==> src/rtl/dmem_arbiter_pkg.sv <==
// Shared encodings for the data-memory arbiter: owner states, round-robin
// "last" values and the muxed memory request bundle.
package dmem_arbiter_pkg;

  typedef enum logic [1:0] {
    ARB_IDLE       = 2'd0,
    ARB_CORE       = 2'd1,
    ARB_EXT        = 2'd2,
    ARB_EXT_LOCKED = 2'd3
  } arb_state_e;

  localparam logic LAST_CORE = 1'b0;
  localparam logic LAST_EXT  = 1'b1;

  typedef struct packed {
    logic        wen;
    logic [31:0] addr;
    logic [31:0] wdata;
  } mem_req_t;

  function automatic logic [7:0] sat_inc(input logic [7:0] v);
    return (v == 8'hFF) ? v : v + 8'd1;
  endfunction

endpackage

==> src/rtl/dmem_arbiter.sv <==
// Two-requester round-robin arbiter in front of the single-port dataMem,
// with a bounded external burst lock and a stall output for the core.
module dmem_arbiter
  import dmem_arbiter_pkg::*;
#(
  parameter int unsigned MAX_BURST = 4
) (
  input  logic        clock,
  input  logic        reset,
  input  logic        core_req,
  input  logic        core_wEn,
  input  logic [31:0] core_address,
  input  logic [31:0] core_dataWrite,
  output logic        core_gnt,
  output logic [31:0] core_dataRead,
  output logic        stall,
  input  logic        ext_req,
  input  logic        ext_lock,
  input  logic        ext_wEn,
  input  logic [31:0] ext_address,
  input  logic [31:0] ext_dataWrite,
  output logic        ext_gnt,
  output logic [31:0] ext_dataRead,
  output logic        mem_wEn,
  output logic [31:0] mem_address,
  output logic [31:0] mem_dataWrite,
  input  logic [31:0] mem_dataRead
);

  arb_state_e state, state_nxt;
  logic       last, last_nxt;
  logic [7:0] burst_cnt, burst_nxt;
  logic       core_pick, ext_pick;
  mem_req_t   core_mreq, ext_mreq, sel_mreq;

  always_ff @(posedge clock or posedge reset) begin
    if (reset) begin
      state     <= ARB_IDLE;
      last      <= LAST_EXT;
      burst_cnt <= 8'd0;
    end else begin
      state     <= state_nxt;
      last      <= last_nxt;
      burst_cnt <= burst_nxt;
    end
  end

  always_comb begin
    core_pick = 1'b0;
    ext_pick  = 1'b0;
    state_nxt = ARB_IDLE;
    last_nxt  = last;
    burst_nxt = 8'd0;
    // A held lock keeps ext on the port until the core has waited MAX_BURST grants.
    if (state == ARB_EXT_LOCKED && ext_req && (!core_req || burst_cnt < 8'(MAX_BURST)))
      ext_pick = 1'b1;
    else if (core_req && ext_req) begin
      if (last == LAST_CORE) ext_pick  = 1'b1;
      else                   core_pick = 1'b1;
    end else begin
      core_pick = core_req;
      ext_pick  = ext_req;
    end

    if (core_pick) begin
      state_nxt = ARB_CORE;
      last_nxt  = LAST_CORE;
    end else if (ext_pick) begin
      last_nxt = LAST_EXT;
      if (ext_lock) begin
        state_nxt = ARB_EXT_LOCKED;
        burst_nxt = sat_inc(burst_cnt);
      end else begin
        state_nxt = ARB_EXT;
      end
    end
  end

  // Grants are masked by reset directly so an async reset kills the access mid-cycle.
  assign core_gnt  = core_pick & ~reset;
  assign ext_gnt   = ext_pick  & ~reset;
  assign stall     = core_req & ~core_gnt & ~reset;

  assign core_mreq = '{wen: core_wEn, addr: core_address, wdata: core_dataWrite};
  assign ext_mreq  = '{wen: ext_wEn,  addr: ext_address,  wdata: ext_dataWrite};

  always_comb begin
    sel_mreq = '0;
    if (core_gnt)     sel_mreq = core_mreq;
    else if (ext_gnt) sel_mreq = ext_mreq;
  end

  assign mem_wEn       = sel_mreq.wen;
  assign mem_address   = sel_mreq.addr;
  assign mem_dataWrite = sel_mreq.wdata;
  assign core_dataRead = reset ? 32'd0 : mem_dataRead;
  assign ext_dataRead  = reset ? 32'd0 : mem_dataRead;

endmodule

==> config.mk <==
export PLATFORM = ihp-sg13g2
export DESIGN_NAME = dmem_arbiter
export DESIGN_NICKNAME = d
export VERILOG_FILES = /design/src/rtl/dmem_arbiter_pkg.sv /design/src/rtl/dmem_arbiter.sv
export SDC_FILE = /design/constraint.sdc
export NUM_CORES = 1
export LEC_CHECK = 0
export BUFFER_PORTS_ARGS = -buffer_cell sg13g2_buf_2
export CAP_MARGIN = 20
export CELL_PAD_IN_SITES_DETAIL_PLACEMENT = 1
export CELL_PAD_IN_SITES_GLOBAL_PLACEMENT = 1
export CORE_MARGIN = 18
export CORE_UTILIZATION = 24
export CTS_CLUSTER_DIAMETER = 30
export DETAILED_ROUTE_END_ITERATION = 10
export GPL_TIMING_DRIVEN = 0
export PLACE_DENSITY_LB_ADDON = 0.15
export SLEW_MARGIN = 25
export SYNTH_ARGS = -nofsm -noshare
export SYNTH_HDL_FRONTEND = slang
export SYNTH_SLANG_ARGS = --single-unit
==> constraint.sdc <==
create_clock -name clock -period 2.7 [get_ports clock]
set_input_delay 0.135 -clock clock [delete_from_list [all_inputs] [get_ports clock]]
set_output_delay 0.135 -clock clock [all_outputs]
set_load 0.1 [all_outputs]
Yosys cells after proc, flatten, opt, wreduce, memory -nomap -nowiden

Cells that the tools add are included.

Register bits: 11
Bits in latches: 0
Bits in writable memories: 0
ROM bits: 0
Bits of input ports: 167
Memories kept: 0

Add/subtract/negate cells: 1
Multipliers: 0
Div/mod/pow operators: 0
Magnitude comparators: 1
Eq/ne operators: 3
Shifts and indexed selects: 0
Muxes and demuxes: 18
Bitwise operators: 6
Reduce and logical (&&, ||, !) cells: 6

Operator list:

| kind                  | count |
|---|---|
| $mux W65              | 2 |
| $mux W32              | 1 |
| $mux W8               | 4 |
| $mux W1               | 9 |
| $add A8 B1 Y8 const B | 1 |
| $eq A8 B8 Y1 const B  | 1 |
| $lt A8 B3 Y1 const B  | 1 |
| $and A1 B1 Y1         | 4 |
| $mux W2               | 2 |
| $ne A4 B4 Y1 const B  | 1 |
| $logic_and A1 B1 Y1   | 3 |
| $eq A2 B2 Y1 const B  | 1 |
| $not A1 Y1            | 2 |
| $reduce_bool A2 Y1    | 1 |
| $logic_not A1 Y1      | 1 |
| $logic_or A1 B1 Y1    | 1 |

Depth between registers and ports, before layout

Gate-level depths: netlist of the first run.

Depth after elaboration: 8
Mapped depth: 7

Least setup slack after synthesis of the first run

No wires, ideal clock.

Path type: in2out
From: input port reset
To: output port ext_dataRead[10]
Arrival: 1485 ps
Data required time: 2565 ps
Slack: 1080 ps
Stages: 4
Buffers on the path: 3
Path through: buf_2 > buf_1 > nor2b_1 > buf_1

Cells in the longest elaborated chain, start to end: 1

Ends and longest elaborated chain:

| what            | RTL line           | text |
|---|---|---|
| start, declared | dmem_arbiter.sv:9  | `input logic reset,` |
| $mux W32        | --                 |  |
| end, declared   | dmem_arbiter.sv:23 | `output logic [31:0] ext_dataRead,` |

No other way between the ends.

Final worst setup path of the first run

From: register burst_cnt[6]
To: output port mem_dataWrite[18]

Cells in the longest elaborated chain, start to end: 7
Elaborated cells between the ends (all ways): 9
Those cells by class: order compare (1); mux (4); bitwise (2); reduce/logical (2)

Ends and longest elaborated chain:

| what                    | RTL line           | text |
|---|---|---|
| start, declared         | dmem_arbiter.sv:32 | `logic [7:0] burst_cnt, burst_nxt;` |
| start signal, assigned  | dmem_arbiter.sv:44 | `burst_cnt <= burst_nxt;` |
| $lt A8 B3 Y1 (*)        | dmem_arbiter.sv:55 | `if (state == ARB_EXT_LOCKED && ext_req && (!core_req \|\| burst_cnt < 8'(MAX_BURST)))` |
| $logic_or A1 B1 Y1 (*)  | dmem_arbiter.sv:55 |  |
| $logic_and A1 B1 Y1 (*) | dmem_arbiter.sv:55 |  |
| $mux W1                 | dmem_arbiter.sv:55 |  |
| $and A1 B1 Y1           | dmem_arbiter.sv:81 | `assign ext_gnt = ext_pick & ~reset;` |
| $mux W65                | dmem_arbiter.sv:90 | `else if (ext_gnt) sel_mreq = ext_mreq;` |
| $mux W65 (*)            | dmem_arbiter.sv:89 | `if (core_gnt) sel_mreq = core_mreq;` |
| end, declared           | dmem_arbiter.sv:26 | `output logic [31:0] mem_dataWrite,` |

Every way passes the cells marked *; elsewhere a longest branch is shown, timed or not.

==> reports/metrics.yaml, run 1 <==
run_status:
  status: "complete, no violations"
setup_path:
  crit_chain: "nor4_2, and4_1, o21ai_1, buf_4, buf_1, buf_4, buf_1, a21o_1, buf_2"
  r2r_end: "state[1]"
  crit_type: "reg2out"
  ff2ff_setup_slack_ns: 1.45
  cp-start-kind: "flop"
  cpPeakStageDelay_ns: 0.25
  worstPathRequired_ns: 2.57
  r2r_start: "burst_cnt[6]"
  cp.arrival_ns: 1.87
  reg2regPathDepth: 7
  cp_slowest_cell: "dfrbpq_1"
  critPathCaptureType: "primary output"
  worstPathMaxFanout: 8
place:
  numPortBuffers: 297
  place_congestion: 0.620
  dpl.hpwl_um: 18500
  dp.cells: 686
  place_ws_ns: 0.813
detailed_routing:
  dr.pass1.iters: 4
  wl_um: 20400
  via_per_inst: 5.10
  drc: 0
  drtAntennaViolNets: 0
  wl_metal2_um: 12600
  num_vias: 3524
  wl_metal3_um: 7460
  wire_per_inst_um: 29.5
  first_iter_violations: 159
  metal4WireLength_um: 366
timing:
  fin_ws_ns: 0.693
  min_period_ns: 2.01
  fin_setup_tns_ns: 0
  worstMarginPinSlew_ns: 0.234
  slew_violations: 0
  finalCritPeriodShare_pct: 74.3
  hold_viol: 0
  fin_worst_skew_ns: 0.000739
  finalSetupViolations: 0
  maxSlewHeadroom_pct: 90.7
  drv_fanout: 0
  fmax_ghz: 0.498
  rsz0062_at_grt: "false"
global_routing:
  grt-ovfl-total: 0
  grtUsageTotal_pct: 10.2
  grt_pass1_vias: 3813
  antenna_found_initial: 0
  grt_pass1_wl_um: 29600
  grt_max_degree: 11
hold_path:
  worstHoldStart: "ext_req"
  hold_end: "last"
  holdPathStages: 2
  worstHoldPathType: "in2reg"
final_layout:
  layout-drive-gt1-share_pct: 45.3
  fillers: 1263
  nets: 859
  final_util_pct: 44.6
  synthToLayoutAreaGrowth_pct: 79.7
  layout.cells.non_filler: 691
  num_antenna_cells: 0
clock_network:
  ctsHoldBuffers: 0
  cts.clk_slew.worst_paths_ns: 0.04
  clockBufferDepth: 2
  tritoncts: "built"
  clock_latency_ns: 0.17
  cts_setup_buffers: 0
  h-tree-depth: 1
  numCtsBuffers: 3
  cts.sinks: 11
  cts_root_buf: "buf_4"
  postCtsResizedCells: 0
die:
  fp-row-count: 32
  start_util_pct: 24.8
  coreArea_sq_mm: 0.0150
  die-area_sq_mm: 0.0258
  tap_cells: 0
  die_x_um: 161
  fp.dieH_um: 161
  pin_count: 299
synth:
  syn_nets: 525
  synth_ff_type: "dfrbpq_1"
  syn_area_sq_mm: 0.00373
  yosysWarnings: 1
  syn_inst: 358
  ys_ff_latch: 11
  yosys.area.top_type_share_pct: 22.5
  syn_area_per_cell_sq_um: 10.4
  synth_common_cells: "72 x a21oi_1, 68 x nand2_1, 66 x a21o_1"
  synth-seq-area-share_pct: 14.4
  synthTopCellsByArea: "a21o_1 22%, a21oi_1 18%, dfrbpq_1 14%"
  post-synth-top-count-cell: "a21oi_1"
  yosys.area.top_type: "a21o_1"
  synth.distinct_cells: 20
pwr:
  p_total_uw: 1130
  p_leak_uw: 0.484
  p_per_area_mw_per_mm2: 169
  ir_drop_mv: 2.21
job:
  drv_cap: 0
registers in the layout, summed over array words and instances, names as in the netlist:
signal,cells
last,1
state,2
burst_cnt,8
cell families after synthesis:
logic type / share of synthesized area, %
flip-flops: 14.4
buffers and inverters: 14.7
AND/OR/NAND/NOR: 29.7
AO/OA/AOI/OAI: 41.2
metrics by stage:
| step | cell area, sq um | hold WS (ns) |
|---|---|---|
| after floorplan | 3730 | 0.207 |
| after global placement | 6430 | 0.318 |
| after detailed placement | 6650 | 0.326 |
| after CTS | 6700 | 0.156 |
| after global routing | 6710 | 0.163 |
| final | 6710 | 0.159 |
cells in the final DEF (no fill, tap or decap), drive strengths merged, types with 5 or more instances in the layout:
cell type    n
a21o        66
a21oi       72
buf        398
dfrbpq      11
inv          5
nand2       68
nor2        11
nor2b       36
o21ai        5
layout make-up:
type | instances | area (sq um) | share of cell area [%]
timing repair buffer | 329 | 2930 | 43.6
multi-input combinational | 277 | 2640 | 39.4
sequential | 11 | 539 | 8.03
buffer | 66 | 528 | 7.87
clock buffer | 3 | 43.5 | 0.649
inverter | 4 | 21.8 | 0.325
clock inverter | 1 | 5.44 | 0.0811
power by group:
part / total [uW] / internal (uW) / switching (uW)
registers: 228 / 225 / 3.07
clock network: 79.8 / 42.0 / 37.4
logic: 823 / 212 / 611
total: 1130 / 479 / 652
layer usage:
| layer | track usage, % | part of all wire, % |
|---|---|---|
| Metal2 | 28.9 | 62 |
| Metal3 | 13.7 | 37 |
| Metal4 | 0.247 | 1.8 |
| Metal5 | 0 | 0 |
critical path: cells and delay by family (launching register included):
kind / cells / cell delay, ns
flip-flops: 1 / 0.25
AO/OA/AOI/OAI: 2 / 0.36
AND/OR/NAND/NOR: 2 / 0.21
buffers and inverters: 5 / 0.88
how the worst max path moves through the flow:
stage	start	endpoint	slack, ns	depth (start not counted)
final	burst_cnt[6]	mem_dataWrite[18]	0.69	9
after global routing	burst_cnt[6]	mem_dataWrite[17]	0.48	9
after CTS	burst_cnt[6]	mem_dataWrite[17]	0.63	9
after detailed placement	reset	mem_dataWrite[17]	0.81	10
after global placement	burst_cnt[6]	mem_dataWrite[31]	1.19	8
after floorplan	reset	ext_dataRead[10]	1.08	4
No activity file was read; power rests on OpenSTA's default activity.
==> inputs of run 2 (changes only) <==
--- a/config.mk
+++ b/config.mk
@@ -5,12 +5,13 @@
 export SDC_FILE = /design/constraint.sdc
 export NUM_CORES = 1
 export LEC_CHECK = 0
+export ABC_AREA = 1
 export BUFFER_PORTS_ARGS = -buffer_cell sg13g2_buf_2
 export CAP_MARGIN = 20
 export CELL_PAD_IN_SITES_DETAIL_PLACEMENT = 1
 export CELL_PAD_IN_SITES_GLOBAL_PLACEMENT = 1
 export CORE_MARGIN = 18
-export CORE_UTILIZATION = 24
+export CORE_UTILIZATION = 18
 export CTS_CLUSTER_DIAMETER = 30
 export DETAILED_ROUTE_END_ITERATION = 10
 export GPL_TIMING_DRIVEN = 0
==> constraint.sdc (replaced) <==
create_clock -name clock -period 1.7 [get_ports clock]
set_input_delay 0.085 -clock clock [delete_from_list [all_inputs] [get_ports clock]]
set_output_delay 0.085 -clock clock [all_outputs]
set_load 0.1 [all_outputs]
==> run 2 against run 1 <==
Clock power increased by 54%. Cell area increased by 4.7%. Flip-flop and latch count unchanged. Die area grew 16%. Total power grew 54%. Combinational power grew 53%. Global-route usage is 1.2 points lower. Utilization down 5.7 points. Worst setup slack worse by 0.57 ns. Non-clock buffer count increased by 7. Critical path type unchanged.
==> reports/metrics.yaml, run 2 <==
final_layout:
  largest_reg_flops: 8
  layout.cells.non_filler: 694
  num_antenna_cells: 0
  final_util_pct: 38.9
  layout_common_cells: "273 x buf_2, 139 x nand2_1, 85 x buf_1"
  reg_top3: "burst_cnt (8), state (2), last (1)"
  synthToLayoutAreaGrowth_pct: 108
  fillers: 1472
  nets: 862
  final_area_sq_mm: 0.00702
  largest-register: "burst_cnt"
  layout-drive-gt1-share_pct: 47.3
  final_common_cell: "buf_2"
synth:
  synth_ff_type: "dfrbpq_1"
  syn_area_sq_mm: 0.00337
  synthTopCellsByArea: "nand2_1 31%, nand4_1 21%, dfrbpq_1 16%"
  syn_nets: 519
  syn_area_per_cell_sq_um: 9.58
  synth.distinct_cells: 14
  synth_common_cells: "142 x nand2_1, 66 x nand4_1, 56 x buf_1"
  post-synth-top-count-cell: "nand2_1"
  yosysWarnings: 1
  ys_ff_latch: 11
  yosys.area.top_type: "nand2_1"
  synth-seq-area-share_pct: 16.0
  syn_inst: 352
  yosys.area.top_type_share_pct: 30.6
clock_network:
  clockBufferDepth: 2
  h-tree-depth: 1
  clock_latency_ns: 0.17
  cts_root_buf: "buf_4"
  tritoncts: "built"
  cts.sinks: 11
  numCtsBuffers: 3
  cts.clk_slew.worst_paths_ns: 0.04
timing:
  rsz0062_at_grt: "true"
  finalSetupViolations: 0
  fmax_ghz: 0.635
  min_period_ns: 1.58
  worstMarginPinSlew_ns: 0.245
  slew_violations: 0
  hold_viol: 0
  maxSlewHeadroom_pct: 90.2
  hold_slack_ns: 0.0839
  fin_worst_skew_ns: 0.000215
  finalCritPeriodShare_pct: 92.7
  drv_fanout: 0
global_routing:
  grt_max_degree: 9
  grt-ovfl-total: 0
  grt_pass1_vias: 3717
  grt_pass1_wl_um: 29900
  antenna_found_initial: 0
  grtUsageTotal_pct: 9.01
setup_path:
  cpMostUsedCell: "nand2_1"
  crit_type: "reg2out"
  worst-path-buf-inv: 6
  crit_chain: "inv_1, nand2_1, nor2_1, nand2_1, nand2_1, nand2_2, nor2_2, buf_2, buf_4, buf_4, buf_8, nand2_1, nand2_1, buf_8"
  critPathCaptureType: "primary output"
  cp.arrival_ns: 1.49
  cp-start-kind: "flop"
  worstPathRequired_ns: 1.62
  worstPathMaxFanout: 8
  critical-path-top-delay-family: "buffers and inverters"
  cpPeakStageDelay_ns: 0.19
  cp_slowest_cell: "dfrbpq_1"
detailed_routing:
  dr.pass1.iters: 4
  via_per_inst: 5.07
  wl_metal2_um: 12900
  wl_metal3_um: 8260
  wl_um: 21300
  first_iter_violations: 166
  drtAntennaViolNets: 0
  num_vias: 3521
  wire_per_inst_um: 30.7
  metal4WireLength_um: 137
  drc: 0
place:
  place_congestion: 0.606
  numPortBuffers: 297
  dpl.hpwl_um: 19000
  post_dp_cell_area_sq_mm: 0.00632
  dp.cells: 684
die:
  die_x_um: 173
  start_util_pct: 18.7
  fp.dieH_um: 173
  die-area_sq_mm: 0.0299
  tap_cells: 0
  fp-row-count: 35
  coreArea_sq_mm: 0.0180
  pin_count: 299
run_status:
  status: "complete, no violations"
pwr:
  ir_drop_mv: 2.96
  p_leak_uw: 0.673
  p_per_area_mw_per_mm2: 248
job:
  drv_cap: 0
hold_path:
  worstHoldPathType: "in2reg"
==> run 2: path summary, 6_finish.rpt <==
path	start	slack, ns	to	depth (start not counted)
worst max register to register	burst_cnt[0]	0.51	burst_cnt[6]	6
worst min-delay path	ext_lock	0.08	burst_cnt[5]	3
worst max-delay path	burst_cnt[6]	0.12	mem_address[1]	14
max in group asynchronous	reset	0.80	burst_cnt[3]	6
min in group asynchronous	reset	0.61	state[1]	5
worst min register to register	last	0.30	last	2
==> run 2: worst register-to-register path: cells and delay by family, from the launching register on <==
family / cells / stage delay, ns
flip-flops: 1 / 0.22
AND/OR/NAND/NOR: 4 / 0.67
buffers and inverters: 1 / 0.06
AO/OA/AOI/OAI: 1 / 0.11
==> run 2: kinds of logic (layout without fill, tap and decap cells) <==
kind of cell,count (synthesis),after routing,synth area share (%)
AND/OR/NAND/NOR,252,252,63.6
buffers and inverters,75,417,16.0
flip-flops,11,11,16.0
AO/OA/AOI/OAI,10,10,2.69
XOR/XNOR,4,4,1.72
==> run 2: layer usage <==
layer   global-route usage, %  vias up  part of all wire, %
Metal5                      0        -                    0
Metal4                      0        0                 0.64
Metal3                   12.5       38                   39
Metal2                   25.0     1647                   61
Metal1                      -     1836                    -
==> run 2: repair_timing <==
item                                    CTS  global route
resized for setup                        63            35
pin swaps                                 0             2
hold endpoints to repair                  0             0
hold buffers                              0             0
endpoints found under the setup margin   32            56
setup buffers                             0             6
==> run 2: layout make-up <==
type | count | area, sq um | share of cell area, %
plain buffers | 64 | 486 | 6.92
clock inverters | 1 | 5.44 | 0.0775
flip-flops and latches | 11 | 543 | 7.72
clock buffers | 3 | 43.5 | 0.620
repair buffers | 338 | 3580 | 51.0
inverters | 11 | 59.9 | 0.852
multi-input cells | 266 | 2300 | 32.8
==> run 2: where the power goes <==
group	switching, uW	total, uW	internal, uW
sequential	2.70	361	359
clock	55.9	123	66.6
combinational	886	1260	371
==> run 2: stage by stage <==
| stage | worst slack [ns] | power (uW) | setup TNS (ns) |
|---|---|---|---|
| finish | 0.124 | 1740 | 0 |
| detailed placement | -0.0393 | 1520 | -0.0631 |
| floorplan | 0.0395 | 1170 | 0 |
| global route | -0.0216 | 1810 | -0.0342 |
| CTS | 0.000272 | 1710 | 0 |
| global placement | 0.291 | 1480 | 0 |
==> inputs of run 3 (changes only) <==
--- a/config.mk
+++ b/config.mk
@@ -9,13 +9,14 @@
 export BUFFER_PORTS_ARGS = -buffer_cell sg13g2_buf_2
 export CAP_MARGIN = 20
 export CELL_PAD_IN_SITES_DETAIL_PLACEMENT = 1
-export CELL_PAD_IN_SITES_GLOBAL_PLACEMENT = 1
+export CELL_PAD_IN_SITES_GLOBAL_PLACEMENT = 2
 export CORE_MARGIN = 18
-export CORE_UTILIZATION = 18
+export CORE_UTILIZATION = 13
 export CTS_CLUSTER_DIAMETER = 30
 export DETAILED_ROUTE_END_ITERATION = 10
 export GPL_TIMING_DRIVEN = 0
-export PLACE_DENSITY_LB_ADDON = 0.15
+export PLACE_DENSITY = 0.8
+export REMOVE_ABC_BUFFERS = 1
 export SLEW_MARGIN = 25
 export SYNTH_ARGS = -nofsm -noshare
 export SYNTH_HDL_FRONTEND = slang
==> run 3 against run 2 <==
Utilization decreased by 12 points. Clock power increased by 61%. Die area increased by 30%. Critical endpoint is now mem_address[30]. Largest power group unchanged.
==> reports/metrics.yaml, run 3 (same netlist as run 2, synthesis figures left out) <==
global_routing:
  grt_pass1_wl_um: 29200
  grt_max_degree: 9
  grt_pass1_vias: 3565
  antenna_found_initial: 0
  grt-ovfl-total: 0
  grt_util_metal3_pct: 10.3
  grtUsagemetal2_pct: 17.8
  busiest_layer: "Metal2"
  grtUsageTotal_pct: 6.82
  use_metal4_pct: 0
setup_path:
  ff2ff_setup_slack_ns: 0.55
  worstPathRequired_ns: 1.62
  critPathCaptureType: "primary output"
  reg2regPathDepth: 6
  worstPathMaxFanout: 8
  cp.arrival_ns: 1.52
  crit_type: "reg2out"
  cp-start-kind: "flop"
  r2r_start: "burst_cnt[0]"
  r2r_end: "burst_cnt[3]"
hold_path:
  hold_end: "burst_cnt[5]"
  holdPathStages: 3
  worstHoldStart: "ext_lock"
  worstHoldPathType: "in2reg"
final_layout:
  num_antenna_cells: 0
  fillers: 2054
  synthToLayoutAreaGrowth_pct: 104
  layout-drive-gt1-share_pct: 52.7
  largest-register: "burst_cnt"
  layout_common_cells: "261 x buf_2, 139 x nand2_1, 66 x nand4_1"
  largest_reg_flops: 8
  nets: 815
  reg_top3: "burst_cnt (8), state (2), last (1)"
  final_common_cell: "buf_2"
  final_area_sq_mm: 0.00687
timing:
  finalCritPeriodShare_pct: 94.5
  fin_worst_skew_ns: 0.00106
  hold_viol: 0
  finalSetupViolations: 0
  fin_setup_tns_ns: 0
  maxSlewHeadroom_pct: 90.6
  worstMarginPinSlew_ns: 0.235
  slew_violations: 0
  fmax_ghz: 0.622
  min_period_ns: 1.61
  drv_fanout: 0
place:
  dpl.hpwl_um: 18600
  post_dp_cell_area_sq_mm: 0.00600
  numPortBuffers: 298
  place_congestion: 0.593
die:
  die-area_sq_mm: 0.0388
  start_util_pct: 13.2
  pin_count: 299
  coreArea_sq_mm: 0.0255
  fp.dieH_um: 197
  die_x_um: 197
  tap_cells: 0
  fp-row-count: 42
run_status:
  status: "complete, no violations"
detailed_routing:
  wire_per_inst_um: 32.6
  num_vias: 3316
  first_iter_violations: 164
  dr.pass1.iters: 4
  wl_um: 21100
  drtAntennaViolNets: 0
  metal4WireLength_um: 101
  wl_metal2_um: 12300
  via_per_inst: 5.13
  drc: 0
  wl_metal3_um: 8680
pwr:
  p_leak_uw: 1.15
  p_per_area_mw_per_mm2: 265
  ir_drop_mv: 2.47
clock_network:
  cts.clk_slew.worst_paths_ns: 0.03
  clock_latency_ns: 0.13
  h-tree-depth: 1
  clockBufferDepth: 2
  tritoncts: "built"
  cts_root_buf: "buf_8"
  numCtsBuffers: 3
  cts.sinks: 11
job:
  drv_cap: 0
[run 3: cell count changes in the layout (fill, tap and decap cells not counted), sizes merged]
cell,previous run,this run
buf,405,358
[run 3: repair_timing]
action	in CTS	in global routing
hold buffers	0	0
setup endpoints to repair	67	61
endpoints found under the hold margin	0	0
gates resized for setup	90	49
setup buffers	2	2
cloned	0	0
pin swaps	2	2
[run 3: how the worst max path moves through the flow]
stage                 start           endpoint  slack [ns]
2_1_floorplan  burst_cnt[4]     mem_address[0]       -0.94
3_3_place_gp       core_req    mem_address[23]       -2.11
3_5_place_dp       core_req   mem_dataWrite[4]       -0.77
4_1_cts            core_req  mem_dataWrite[21]      0.0004
5_1_grt        burst_cnt[6]  mem_dataWrite[20]       -0.02
6_report       burst_cnt[4]    mem_address[30]        0.09
[run 3: cell type report]
| class | count | area, sq um | area share (%) |
|---|---|---|---|
| Inverter | 11 | 68.9 | 1.00 |
| Timing Repair Buffer | 355 | 3870 | 56.4 |
| Clock buffer | 3 | 70.8 | 1.03 |
| Multi-Input combinational cell | 266 | 2300 | 33.6 |
| Clock inverter | 1 | 5.44 | 0.0793 |
| Sequential cell | 11 | 546 | 7.95 |
[run 3: through the flow]
stage / std cells / hold slack, ns / power [uW] / setup WS (ns) / util, %
6_report: 647 / 0.127 / 1820 / 0.0933 / 27.0
4_1_cts: 646 / 0.124 / 1780 / 0.000410 / 25.8
2_1_floorplan: 288 / 0.200 / 1130 / -0.938 / -
3_5_place_dp: 642 / 0.260 / 1500 / -0.767 / 23.6
3_3_place_gp: 586 / 0.284 / 1460 / -2.11 / 22.0
5_1_grt: 647 / 0.130 / 1880 / -0.0180 / 27.0
[run 3: per-layer routing]
layer   vias up  share of wire [%]
Metal5        -                  0
Metal4        0               0.48
Metal3       10                 41
Metal2     1575                 58
Metal1     1731                  -
[run 3: power breakdown]
group / internal [uW] / switching [uW] / total, uW
clock network: 132 / 65.6 / 198
registers: 360 / 2.85 / 363
logic: 374 / 882 / 1260
total: 866 / 951 / 1820
[run 3: critical path: stages, from the launching register on]
cell and delay, ns:
dfrbpq_2 0.20, inv_1 0.04, nand2_1 0.05, nor2_1 0.06
nand2_1 0.06, nand2_1 0.05, nand2_2 0.07, buf_8 0.10
nor2_2 0.14, buf_8 0.12, buf_4 0.10, buf_2 0.13
nand2_1 0.06, nand2_1 0.05, buf_4 0.17
